==> config.mk <==
export PLATFORM = asap7
export DESIGN_NAME = serial_row_loader
export DESIGN_NICKNAME = d
export VERILOG_FILES = /design/src/rtl/serial_row_loader.sv
export SDC_FILE = /design/constraint.sdc
export NUM_CORES = 1
export LEC_CHECK = 0
export ABC_CLOCK_PERIOD_IN_PS = 350
export BUFFER_PORTS_ARGS = -buffer_cell BUFx4_ASAP7_75t_R
export CAP_MARGIN = 20
export CORE_MARGIN = 3
export CORE_UTILIZATION = 34
export CORNER = BC
export DETAILED_ROUTE_END_ITERATION = 16
export GPL_TIMING_DRIVEN = 1
export SLEW_MARGIN = 10
export SYNTH_ARGS = -nofsm -noshare
export SYNTH_HDL_FRONTEND = slang
export SYNTH_SLANG_ARGS = --single-unit
==> constraint.sdc <==
# times in ps, capacitances in fF
create_clock -name CLK -period 350 [get_ports CLK]
set_clock_uncertainty 10 [all_clocks]
set_input_delay 17.5 -clock CLK [delete_from_list [all_inputs] [get_ports CLK]]
set_output_delay 17.5 -clock CLK [all_outputs]
set_load 10 [all_outputs]
==> src/rtl/serial_row_loader.sv <==
// Deserialises LSB-first words from the host load link and writes one assembled row per data point.
// Latency: wr_en is registered one cycle after the last bit of a row is sampled; s_valid=0 stalls everything.
`timescale 1ns/1ps

module serial_row_loader #(
    parameter int LENGTH       = 16,
    parameter int MAX_FEATURES = 15,
    parameter int ADDR_WIDTH   = 12,
    parameter int DATA_WIDTH   = LENGTH * (MAX_FEATURES + 1)
) (
    input  logic                  CLK,
    input  logic                  RST,
    input  logic                  S,
    input  logic                  s_valid,
    input  logic                  start,
    input  logic [3:0]            feat,
    input  logic [ADDR_WIDTH-1:0] data_points,
    output logic                  wr_en,
    output logic [ADDR_WIDTH-1:0] wr_addr,
    output logic [DATA_WIDTH-1:0] wr_data,
    output logic                  busy,
    output logic                  load_done
);

    localparam int CNT_W = $clog2(LENGTH);
    localparam logic [CNT_W-1:0] LAST_BIT = CNT_W'(LENGTH - 1);

    typedef enum logic [1:0] {
        IDLE = 2'd0,
        RECV = 2'd1,
        DONE = 2'd2
    } state_t;

    state_t                  r_state;
    state_t                  w_state_nxt;
    logic [3:0]              r_feat_q;
    logic [ADDR_WIDTH-1:0]   r_dp_q;
    logic [CNT_W-1:0]        r_bit_cnt;
    logic [3:0]              r_word_idx;
    logic [ADDR_WIDTH-1:0]   r_row_cnt;
    logic [LENGTH-1:0]       r_word_sr;
    logic [DATA_WIDTH-1:0]   r_row_buf;
    logic                    r_wr_en;
    logic [ADDR_WIDTH-1:0]   r_wr_addr;
    logic [DATA_WIDTH-1:0]   r_wr_data;

    logic                    w_arm;
    logic                    w_take;
    logic                    w_word_done;
    logic                    w_row_done;
    logic                    w_last_row;
    logic [LENGTH-1:0]       w_new_word;
    logic [DATA_WIDTH-1:0]   w_row_merged;

    // start only arms a load outside RECV; a pulse mid-load is ignored
    assign w_arm       = start && (r_state != RECV);
    assign w_take      = (r_state == RECV) && s_valid;
    assign w_new_word  = {S, r_word_sr[LENGTH-1:1]};
    assign w_word_done = w_take && (r_bit_cnt == LAST_BIT);
    assign w_row_done  = w_word_done && (r_word_idx == 4'd0);
    assign w_last_row  = w_row_done && (r_row_cnt == r_dp_q);

    always_comb begin
        w_row_merged = r_row_buf;
        w_row_merged[r_word_idx*LENGTH +: LENGTH] = w_new_word;
    end

    always_ff @(posedge CLK or negedge RST) begin
        if (!RST) begin
            r_state <= IDLE;
        end else begin
            r_state <= w_state_nxt;
        end
    end

    always_comb begin
        w_state_nxt = r_state;
        busy        = 1'b0;
        load_done   = 1'b0;
        case (r_state)
            IDLE: begin
                if (start) begin
                    w_state_nxt = RECV;
                end
            end
            RECV: begin
                busy = 1'b1;
                if (w_last_row) begin
                    w_state_nxt = DONE;
                end
            end
            DONE: begin
                load_done = 1'b1;
                if (start) begin
                    w_state_nxt = RECV;
                end
            end
            default: begin
                w_state_nxt = IDLE;
            end
        endcase
    end

    always_ff @(posedge CLK or negedge RST) begin
        if (!RST) begin
            r_feat_q   <= '0;
            r_dp_q     <= '0;
            r_bit_cnt  <= '0;
            r_word_idx <= '0;
            r_row_cnt  <= '0;
            r_word_sr  <= '0;
            r_row_buf  <= '0;
            r_wr_en    <= 1'b0;
            r_wr_addr  <= '0;
            r_wr_data  <= '0;
        end else begin
            r_wr_en <= 1'b0;
            if (w_arm) begin
                r_feat_q   <= feat;
                r_dp_q     <= data_points;
                r_bit_cnt  <= '0;
                r_word_idx <= feat;
                r_row_cnt  <= '0;
                r_word_sr  <= '0;
                r_row_buf  <= '0;
            end else if (w_take) begin
                r_word_sr <= w_new_word;
                r_bit_cnt <= r_bit_cnt + CNT_W'(1);
                if (w_word_done) begin
                    r_bit_cnt <= '0;
                    if (r_word_idx != 4'd0) begin
                        r_word_idx <= r_word_idx - 4'd1;
                        r_row_buf  <= w_row_merged;
                    end else begin
                        // row complete: final word goes straight to the write port
                        r_wr_data  <= w_row_merged;
                        r_wr_addr  <= r_row_cnt;
                        r_wr_en    <= 1'b1;
                        r_row_buf  <= '0;
                        r_word_idx <= r_feat_q;
                        if (r_row_cnt != r_dp_q) begin
                            r_row_cnt <= r_row_cnt + ADDR_WIDTH'(1);
                        end
                    end
                end
            end
        end
    end

    assign wr_en   = r_wr_en;
    assign wr_addr = r_wr_addr;
    assign wr_data = r_wr_data;

endmodule

Yosys cells after proc, flatten, opt, wreduce, memory -nomap -nowiden. Cells that the tools add are included.

Bits in registers: 579. Input bits: 21. Output and inout port bits: 271. Logic and storage cells: 72.

Add/sub/neg operators: 4. Eq/ne operators: 9. Shifts and indexed selects: 2. Mux-type cells: 28. Bitwise gates (word level): 2. Reduce and logical (&&, ||, !) cells: 16.

Operators with widths (count): 2-to-1 mux 256 bit (4); bitwise mux 256 bit (1); variable shift 16 x 34 -> 256 bit (first input constant) (1); variable part select 16 x 34 -> 256 bit (1); 2-to-1 mux 12 bit (5); negation 8 -> 34 bit (1); 2-to-1 mux 16 bit (2); 2-to-1 mux 4 bit (7); adder 12 x 1 -> 12 bit (second input constant) (1); equality test 12 bit (1); != test 12 bit (1); AND reduction 4 bit (2); 2-to-1 mux 1 bit (6); nonzero test 2 bit (3); logical AND 1 bit (5); adder 4 x 1 -> 4 bit (second input constant) (1); equality test 4 bit (second input constant) (1); logical NOT 4 bit (1); 2-to-1 mux 2 bit (2); != test 2 x 1 -> 1 bit (second input constant) (2); != test 2 bit (second input constant) (2); one-hot mux 2 bit (2 select lines) (1); AND reduction 2 bit (2); nonzero test 4 bit (1); other kinds (6) (7).

Logic depth before layout (Yosys ltp). Gate-level depths: netlist (run 1).

Word-level depth: 7. Depth in mapped cells: 10. Gate-level depth less buffers: 6.

Least setup slack after synthesis (run 1). OpenSTA, ideal clock, no wires.

Kind: reg-to-reg. Start: register r_bit_cnt[1]. End: register r_wr_addr[0], in the netlist wr_addr[0]. Setup time: 14.8 ps. Arrival: 232.6 ps. Data required time: 325.2 ps. Slack: 92.7 ps. Stages on the path, launching flop included: 10. Buffers on the path: 4. Clock period less this slack: 257.3 ps. Path through: DFFASRHQNx1 > OR2x2 > OR5x1 > OR3x1 > BUFx3 > INVx3 > BUFx6f > BUFx3 > BUFx3 > OA21x2.

Word-level cells in the longest chain between the ends: 3.

RTL lines: start, declared (RTL line 38) `logic [CNT_W-1:0] r_bit_cnt;`; start signal, assigned (RTL line 128) `r_bit_cnt <= r_bit_cnt + CNT_W'(1);`; equality test 4 bit (RTL line 59) `assign w_word_done = w_take && (r_bit_cnt == LAST_BIT);`; logical AND 1 bit (RTL line 59); AND reduction 4 bit (no line); end signal, assigned (RTL line 137) `r_wr_addr <= r_row_cnt;`; end, declared (RTL line 44) `logic [ADDR_WIDTH-1:0] r_wr_addr;`.

No other way between the ends. A chain may end at the register's enable or synchronous reset.

Final worst setup path (run 1).
Start: register r_bit_cnt[0]. End: register r_wr_data[169], in the netlist wr_data[169].

Word-level cells in the longest chain between the ends: 3.

RTL lines: equality test 4 bit (RTL line 59); logical AND 1 bit (RTL line 59); AND reduction 4 bit (no line); end signal, assigned (RTL line 136) `r_wr_data <= w_row_merged;`; end, declared (RTL line 45) `logic [DATA_WIDTH-1:0] r_wr_data;`.

No other way between the ends.

==> flow_summary.yaml, run 1 <==
route:
  drc: 0
  ant_nets: 0
  top_layer_used: "M5"
  wl_m4_mm: 1.202
  drt_iter0_drc: 648
  drt_pass1_iterations: 4
  dr_wl_m3_mm: 4.974
  wl_per_cell_um: 3.140
  via_count: 25872
  wirelength_mm: 10.58
  m2Wirelength_mm: 4.117
  via_per_inst: 7.682
floorplanning:
  fp.coreArea_sq_mm: 0.001080
  num_rows: 121
  die_x_um: 39.09
  io_pins: 292
  die_area_sq_mm: 0.001528
  die_h_um: 39.09
  initial_utilization_pct: 34.49
critical_path:
  arrival_ps: 372
  startpoint_type: "flop"
  critical_path_class: "reg2reg"
  cp_num_buf_inv: 2
  crit_fanout: 45
  required_ps: 405
  slowest_stage: "DFFASRHQNx1"
  r2r_start: "r_bit_cnt[0]"
  slowest_delay_ps: 52
  endpoint_kind: "flop"
  path_cells: "OR2x2, OR5x1, OR3x4, INVx5, BUFx6f, OA211x2, AO21x1"
  crit_start: "r_bit_cnt[0]"
  cp_top_family: "simple AND/OR/NAND/NOR gates"
cts:
  cts_tree: "built"
  htree_num_levels: 1
  clockBufferDepth: 3
  cts.sinks: 562
  insertion_delay_ps: 80
  postCtsResizedCells: 0
  postCtsSetupBuffers: 0
  path_clk_slew_ps: 15
  cts_made_buffers: 30
  cts_root_buffer: "BUFx8"
global_route:
  grt_pass1_wl_mm: 15.10
  grt_pass1_vias: 22073
  track_usage_pct: 7.988
  grt_max_degree: 87
  gr-total-overflow: 0
min_path:
  min-delay-start: "data_points[8]"
  hold_path.class: "in2reg"
placed_design:
  routabilityCongestion: 0.5602
  numPortBuffers: 291
  dpl_worst_slack_ps: 46.96
  dpl.hpwl_mm: 7.311
  dp_cells: 3212
flow_run:
  drv_cap: 0
sta:
  fin_crit_sh_pct: 90.36
  hold_viol_final: 0
  timing.fmax_mhz: 3162
  setup_viol: 0
  fin_crit_ps: 316.3
  hold_slack_ps: 5.913
  setup_slack_ps: 33.73
  max_slew_margin_pct: 27.37
  tns_ps: 0
  tightest_slew_ps: 232.4
  rsz0062_at_grt: "false"
  finalMaxSlewViolations: 0
layout:
  final_nets: 3064
  stdcell_count: 3368
  syn2layout_area_growth_pct: 18.90
  drive_gt1_share_pct: 23.33
  antenna_cells: 0
synthesis:
  ys_seq_area_share_pct: 57.21
  post_synth.cell_area_avg_sq_um: 0.1682
  synthFlopType: "DFFASRHQNx1"
  yosysWarnings: 1
  async_flop_share_pct: 100.0
  synth_seq_cells: 562
  yosys.cell_types.count: 37
  netlist_area_sq_um: 372.4
  synth_cells: 2214
run_status:
  status: "finished clean"
power:
  p_total_mw: 5.575
  leakage_nw: 220.1
  power.density_mw_per_mm2: 12590
  vdd.ir_drop.worst_uv: 6738
-- per-layer routing --
layer  global-route usage (%)  vias to the layer above
M5                      1.311                        0
M6                          0                        0
M4                      2.885                      210
M7                          0                        -
M2                      19.40                    15377
M3                      15.49                     1629
M1                          -                     8656
-- state kept, by name (all words and copies together), names as in the netlist --
name	flops
wr_data	256
r_row_buf	240
r_word_sr	15
r_dp_q	12
r_row_cnt	12
wr_addr	12
r_bit_cnt	4
r_feat_q	4
r_word_idx	4
r_state	2
wr_en	1
-- worst min-delay path, cell delays in order --
cell    delay, ps
BUFx2          11
BUFx2          12
BUFx2          12
BUFx4          17
BUFx2          12
AO21x1         14
BUFx2          13
-- cells by family after synthesis --
kind of cell	after synthesis	synth area share [%]
other cells	1	0.01175
compound gates	705	22.96
xor+xnor	14	0.6030
flops	562	57.21
buf+inv	553	9.374
simple gates	379	9.839
-- cells in the mapped netlist (8+ instances only) --
| master | number | area (sq um) |
|---|---|---|
| OAI21x1 | 72 | 8.398 |
| INVx1 | 326 | 14.26 |
| AND3x1 | 8 | 0.6998 |
| DFFASRHQNx1 | 562 | 213.0 |
| AOI21x1 | 88 | 10.26 |
| OR3x1 | 89 | 7.786 |
| BUFx3 | 42 | 3.674 |
| OR4x1 | 10 | 1.021 |
| BUFx6f | 20 | 2.916 |
| AO21x1 | 135 | 11.81 |
| OAI22x1 | 255 | 37.18 |
| AND5x1 | 81 | 9.448 |
| NOR2x1 | 27 | 2.362 |
| OA21x2 | 51 | 5.205 |
| BUFx2 | 151 | 11.01 |
| BUFx12f | 10 | 2.624 |
| OA211x2 | 91 | 10.61 |
| AND2x2 | 18 | 1.575 |
| XOR2x2 | 12 | 1.925 |
| NAND2x2 | 8 | 1.166 |
| OR2x2 | 8 | 0.6998 |
| NAND2x1 | 115 | 10.06 |
-- repair_timing --
item / CTS / global route
endpoints found under the hold margin: 628 / 0
setup endpoints to repair: 0 / 0
hold buffers: 102 / 0
-- final cells by class --
class | instances | area, sq um
Fill cell | 5307 | 636.9
Sequential cell | 562 | 213.0
Multi-Input combinational cell | 1098 | 124.4
Timing Repair Buffer | 462 | 44.41
Tie cell | 562 | 24.58
Inverter | 327 | 14.36
Clock buffer | 47 | 12.52
Tap cell | 303 | 8.835
Clock inverter | 7 | 0.5832
-- power breakdown --
group | internal (mW) | switching (mW) | total [mW]
logic | 0.458 | 1.09 | 1.55
clock network | 1.03 | 0.872 | 1.90
registers | 1.95 | 0.177 | 2.13
-- placed cells by master (no fill, tap or decap), drive strengths merged, types with 4 or more instances in the layout --
cell	Yosys	routed
OR4	11	11
XOR2	12	12
AND5	81	81
DFFASRHQN	562	562
AO21	135	135
OR2	12	12
OA211	91	91
OAI21	72	72
OR3	89	89
AO32	4	4
NAND2	123	123
INV	327	334
AOI21	88	88
TIEHI	1	562
AND2	18	18
AOI211	4	4
NOR2	27	27
AND4	4	4
OA21	51	51
AND3	8	8
OAI22	255	255
BUF	226	509
-- worst paths after layout --
path | endpoint | slack, ps | cells after the start
worst max register to register | wr_data[169] | 34 | 7
max in group asynchronous | r_row_buf[122] | 160 | 7
worst max-delay path | wr_data[169] | 34 | 7
min in group asynchronous | wr_addr[4] | 11 | 6
worst min register to register | wr_data[211] | 28 | 1
worst min-delay path | r_dp_q[8] | 6 | 7
-- per-stage QoR --
stage | area [sq um] | utilization, %
2_1_floorplan | 396.9 | -
3_3_place_gp | 421.5 | 39.04
3_5_place_dp | 422.2 | 39.11
4_1_cts | 442.8 | 41.01
5_1_grt | 442.8 | 41.01
6_report | 442.8 | 41.01
Note: power is estimated with default switching activity, not from simulation.
==> run 2, diff against run 1 <==
--- a/config.mk
+++ b/config.mk
@@ -5,7 +5,7 @@
 export SDC_FILE = /design/constraint.sdc
 export NUM_CORES = 1
 export LEC_CHECK = 0
-export ABC_CLOCK_PERIOD_IN_PS = 350
+export ABC_AREA = 1
 export BUFFER_PORTS_ARGS = -buffer_cell BUFx4_ASAP7_75t_R
 export CAP_MARGIN = 20
 export CORE_MARGIN = 3
==> flow_summary.yaml, run 2 <==
layout:
  syn2layout_area_growth_pct: 19.48
  final_nets: 3662
  drive_gt1_share_pct: 26.36
  antenna_cells: 0
  stdcell_count: 3977
  finalInstanceArea_sq_um: 476.2
  mostFrequentLayoutCells: "DFFASRHQNx1, TIEHIx1, AO21x1, INVx1, NOR2x1"
  nFillCells: 5724
  largest_reg_flops: 256
sta:
  setup_viol: 0
  finalMaxSlewViolations: 0
  tightest_slew_ps: 237.9
  timing.fmax_mhz: 3026
  fin_crit_sh_pct: 94.40
  hold_slack_ps: 6.868
  tns_ps: 0
  fin_crit_ps: 330.4
  rsz0062_at_grt: "false"
  max_slew_margin_pct: 25.65
  hold_viol_final: 0
power:
  vdd.ir_drop.worst_uv: 6657
  leakage_nw: 246.4
  p_total_mw: 6.196
  power.density_mw_per_mm2: 13010
critical_path:
  slowest_delay_ps: 49
  endpoint_kind: "flop"
  required_ps: 395
  critical_path_class: "reg2reg"
  crit_cells: 8
  slowest_stage: "DFFASRHQNx1"
  regToRegSetupSlack_ps: 20
  arrival_ps: 375
  cp_num_buf_inv: 3
  rr_worst_depth: 8
  path_cells: "INVx2, NOR2x2, NAND2x2, NOR2x2, NOR2x2, BUFx24, BUFx16f, AO22x2"
  crit_start: "r_state[1]"
  cp_top_family: "simple AND/OR/NAND/NOR gates"
  r2r_start: "r_state[1]"
  timing.rr.end: "r_row_buf[136]"
  endpoint: "r_row_buf[136]"
  timing.critical_path.mode_cell: "NOR2x2"
  crit_fanout: 124
  startpoint_type: "flop"
global_route:
  gr-total-overflow: 0
  track_usage_pct: 7.804
  grt_pass1_vias: 23577
  grt_pass1_wl_mm: 15.57
  grt_max_degree: 166
synthesis:
  yosys.area.top_type_share_pct: 53.45
  yosysMostFrequentCell: "DFFASRHQNx1"
  yosysWarnings: 1
  synthFlopType: "DFFASRHQNx1"
  synth_seq_cells: 562
  yosys.cell_types.count: 30
  synth_cells: 2776
  async_flop_share_pct: 100.0
  yosys.area.top_type: "DFFASRHQNx1"
  post_synth.cell_area_avg_sq_um: 0.1436
  netlist_area_sq_um: 398.6
  synthTopCellsByCount: "DFFASRHQNx1, AO21x1, INVx1"
  synth.top_cells.by_area: "DFFASRHQNx1, AO21x1, NOR2x1"
  ys_seq_area_share_pct: 53.45
cts:
  clockBufferDepth: 3
  postCtsSetupBuffers: 0
  cts_made_buffers: 34
  cts_tree: "built"
  insertion_delay_ps: 76
  cts_root_buffer: "BUFx8"
  htree_num_levels: 2
  cts.sinks: 562
  path_clk_slew_ps: 20
route:
  drt_pass1_iterations: 4
  drc: 0
  via_per_inst: 6.924
  wl_per_cell_um: 2.724
  drt_iter0_drc: 727
  wirelength_mm: 10.84
  via_count: 27535
  ant_nets: 0
placed_design:
  routabilityCongestion: 0.5591
  dp_cells: 3821
  dpl.hpwl_mm: 7.326
  numPortBuffers: 291
  placed_area_sq_um: 455.3
min_path:
  hold_path.class: "in2reg"
  min-delay-start: "data_points[9]"
floorplanning:
  die_h_um: 40.24
  die_area_sq_mm: 0.001619
  num_rows: 125
  fp.coreArea_sq_mm: 0.001154
  initial_utilization_pct: 34.55
  io_pins: 292
  die_x_um: 40.24
flow_run:
  drv_cap: 0
run_status:
  status: "finished clean"
run 2: cell count changes in the layout (fill, tap and decap cells not counted), sizes merged, moves of 56 or more:
| cell | before | now |
|---|---|---|
| AO21 | 135 | 560 |
| OAI21 | 72 | 16 |
| OR3 | 89 | 1 |
| AO22 | 1 | 170 |
| INV | 334 | 502 |
| AND2 | 18 | 251 |
| AOI21 | 88 | 23 |
| OAI22 | 255 | 21 |
| AND5 | 81 | 0 |
| OA211 | 91 | 1 |
| NOR2 | 27 | 373 |
| NAND2 | 123 | 47 |
run 2: worst min path at each step:
stage | end | slack (ps) | cells after the start
after floorplan | r_bit_cnt[0] | -9 | 0
after global placement | wr_data[167] | 13 | 1
after detailed placement | r_row_buf[168] | 13 | 1
after CTS | r_row_buf[168] | 0.3 | 4
after global routing | r_dp_q[11] | 2 | 7
final | r_dp_q[9] | 7 | 7
run 2: kinds of logic (layout without fill, tap and decap cells):
kind of cell	after synthesis	in the layout	share of synthesized area (%)
XOR/XNOR	22	22	0.8852
AO/OA/AOI/OAI	815	815	21.05
AND/OR/NAND/NOR	692	692	15.52
flip-flops	562	562	53.45
buffers and inverters	684	1011	9.086
other	1	562	0.01097
run 2: through the flow:
stage	utilization, %	setup slack (ps)
after detailed placement	39.47	61.32
after floorplan	-	118.9
after global routing	41.28	32.07
after CTS	41.22	56.53
final	41.28	19.58
after global placement	39.47	64.62
run 2: tightest hold or removal path, delay by kind of cell:
family,cells,cell delay (ps)
buffers and inverters,6,76
AOI/OAI and AO/OA,1,13
run 2: per-layer routing:
metal,wire length [um],vias to the layer above,global-route usage (%),share of wire [%]
M1,-,9892,-,-
M2,4320,15972,18.61,40
M3,5050,1466,15.13,47
M4,1143,203,2.846,11
M5,319,2,1.555,2.9
M6,0,0,0,0
M7,0,-,0,0
run 2: power breakdown:
group	internal (mW)	switching, mW	total, mW
logic	0.836	1.22	2.05
registers	2.03	0.235	2.26
clock network	0.967	0.917	1.88
total	3.83	2.37	6.20
run 2: layout make-up:
cell class	instances	area [sq um]	area share (%)
multi-input cells	1529	149.3	31.35
repair buffers	459	45.13	9.475
tie cells	562	24.58	5.162
clock inverters	10	1.385	0.2908
inverters	493	21.74	4.565
clock buffers	49	11.94	2.507
well taps	313	9.127	1.916
flip-flops and latches	562	213.0	44.73
run 2: repair_timing:
| action | 4_1_cts | 5_1_grt |
|---|---|---|
| hold buffers | 94 | 1 |
| hold endpoints to repair | 586 | 3 |
| resized for setup | 0 | 0 |
==> run 3, diff against run 2 <==
--- a/config.mk
+++ b/config.mk
@@ -8,11 +8,14 @@
 export ABC_AREA = 1
 export BUFFER_PORTS_ARGS = -buffer_cell BUFx4_ASAP7_75t_R
 export CAP_MARGIN = 20
+export CELL_PAD_IN_SITES_DETAIL_PLACEMENT = 0
+export CELL_PAD_IN_SITES_GLOBAL_PLACEMENT = 1
 export CORE_MARGIN = 3
 export CORE_UTILIZATION = 34
 export CORNER = BC
 export DETAILED_ROUTE_END_ITERATION = 16
 export GPL_TIMING_DRIVEN = 1
+export PLACE_DENSITY_LB_ADDON = 0.1
 export SLEW_MARGIN = 10
 export SYNTH_ARGS = -nofsm -noshare
 export SYNTH_HDL_FRONTEND = slang
==> constraint.sdc (replaced) <==
# times in ps, capacitances in fF
create_clock -name CLK -period 420 [get_ports CLK]
set_clock_uncertainty 10 [all_clocks]
set_input_delay 21 -clock CLK [delete_from_list [all_inputs] [get_ports CLK]]
set_output_delay 21 -clock CLK [all_outputs]
set_load 10 [all_outputs]
==> flow_summary.yaml, run 3 (same netlist as run 2, synthesis figures left out) <==
critical_path:
  startpoint_type: "flop"
  arrival_ps: 406
  critical_path_class: "reg2reg"
  crit_start: "r_state[1]"
  required_ps: 474
  crit_fanout: 71
  endpoint_kind: "flop"
  slowest_delay_ps: 51
  path_cells: "INVx2, NOR2x2, NOR2x2, INVx3, NAND2x2, NOR2x2, BUFx3, AO22x2"
  timing.critical_path.mode_cell: "NOR2x2"
  slowest_stage: "AO22x2"
  r2r_start: "r_state[1]"
  regToRegSetupSlack_ps: 68
placed_design:
  routabilityCongestion: 0.5621
  dpl.hpwl_mm: 7.377
  numPortBuffers: 291
floorplanning:
  initial_utilization_pct: 34.55
  num_rows: 125
  die_area_sq_mm: 0.001619
  io_pins: 292
  die_x_um: 40.24
  fp.coreArea_sq_mm: 0.001154
  die_h_um: 40.24
route:
  ant_nets: 0
  via_count: 27282
  wl_per_cell_um: 2.819
  drt_pass1_iterations: 4
  via_per_inst: 6.919
  wirelength_mm: 11.11
  drc: 0
  drt_iter0_drc: 635
sta:
  rsz0062_at_grt: "false"
  tns_ps: 0
  setup_viol: 0
  hold_viol_final: 0
  max_slew_margin_pct: 27.16
  fin_crit_ps: 351.9
  fin_crit_sh_pct: 83.79
  finalMaxSlewViolations: 0
  timing.fmax_mhz: 2842
  tightest_slew_ps: 233.1
cts:
  path_clk_slew_ps: 16
  cts_root_buffer: "BUFx8"
  cts.sinks: 562
  postCtsResizedCells: 0
  insertion_delay_ps: 75
  htree_num_levels: 2
  cts_made_buffers: 34
  clockBufferDepth: 3
  cts_tree: "built"
run_status:
  status: "finished clean"
power:
  power.density_mw_per_mm2: 10930
  leakage_nw: 241.2
  vdd.ir_drop.worst_uv: 4361
  p_total_mw: 5.168
layout:
  drive_gt1_share_pct: 25.67
  nFillCells: 5755
  syn2layout_area_growth_pct: 18.61
  final_util_pct: 40.98
  antenna_cells: 0
  mostFrequentLayoutCells: "DFFASRHQNx1, TIEHIx1, AO21x1, INVx1, NOR2x1"
  largest_reg_flops: 256
  final_nets: 3630
min_path:
  hold_path.class: "in2async"
global_route:
  gr-total-overflow: 0
  grt_pass1_vias: 24342
  grt_pass1_wl_mm: 15.99
  track_usage_pct: 8.007
  grt_max_degree: 92
flow_run:
  drv_cap: 0
## run 3: power breakdown
| group | internal, mW | switching, mW | total (mW) |
|---|---|---|---|
| sequential | 1.69 | 0.242 | 1.93 |
| combinational | 0.671 | 0.959 | 1.63 |
| clock | 0.852 | 0.754 | 1.61 |
## run 3: through the flow
step           hold WS, ps  instances  instance area (sq um)  setup WS, ps
2_1_floorplan       -5.904       3337                  423.1         188.9
3_3_place_gp         16.72       3792                  452.1         94.35
3_5_place_dp         16.84       3792                  452.1         88.86
4_1_cts             0.1189       3942                  472.5         86.48
5_1_grt              2.592       3943                  472.8         69.87
6_report             4.841       3943                  472.8         68.07
## run 3: what timing repair did
item	CTS	global route
endpoints found under the hold margin	544	0
hold buffers	93	0
setup buffers	0	0
## run 3: critical path, delay by kind of cell, from the launching register on
kind            cells  cell delay (ps)
simple gates        4               92
flops               1               48
buf+inv             3               75
compound gates      1               51
## run 3: final cells by class
type | count | area (sq um) | area share (%)
well taps | 313 | 9.127 | 1.930
repair buffers | 427 | 41.36 | 8.749
flip-flops and latches | 562 | 213.0 | 45.06
tie cells | 562 | 24.58 | 5.199
clock inverters | 8 | 0.8894 | 0.1881
multi-input cells | 1529 | 149.3 | 31.58
inverters | 493 | 21.74 | 4.598
clock buffers | 49 | 12.74 | 2.695
## run 3: path summary, 6_finish.rpt
check | endpoint | cells past startpoint
setup / recovery | r_row_buf[121] | 8
hold / removal | wr_data[54] | 5
setup reg to reg | r_row_buf[121] | 8
hold reg to reg | r_row_buf[188] | 1
max in group asynchronous | wr_data[24] | 7
min in group CLK | r_word_idx[2] | 6
## run 3: per-layer routing
| metal | share of wire (%) | wire, um | global-route usage, % | vias up |
|---|---|---|---|---|
| M1 | - | - | - | 9826 |
| M2 | 40 | 4494 | 18.78 | 15880 |
| M3 | 48 | 5358 | 16.07 | 1342 |
| M4 | 8.6 | 960 | 2.766 | 228 |
| M5 | 2.7 | 296 | 1.370 | 4 |
| M6 | 0 | 0 | 0 | 2 |
| M7 | 0.036 | 4 | 0 | - |
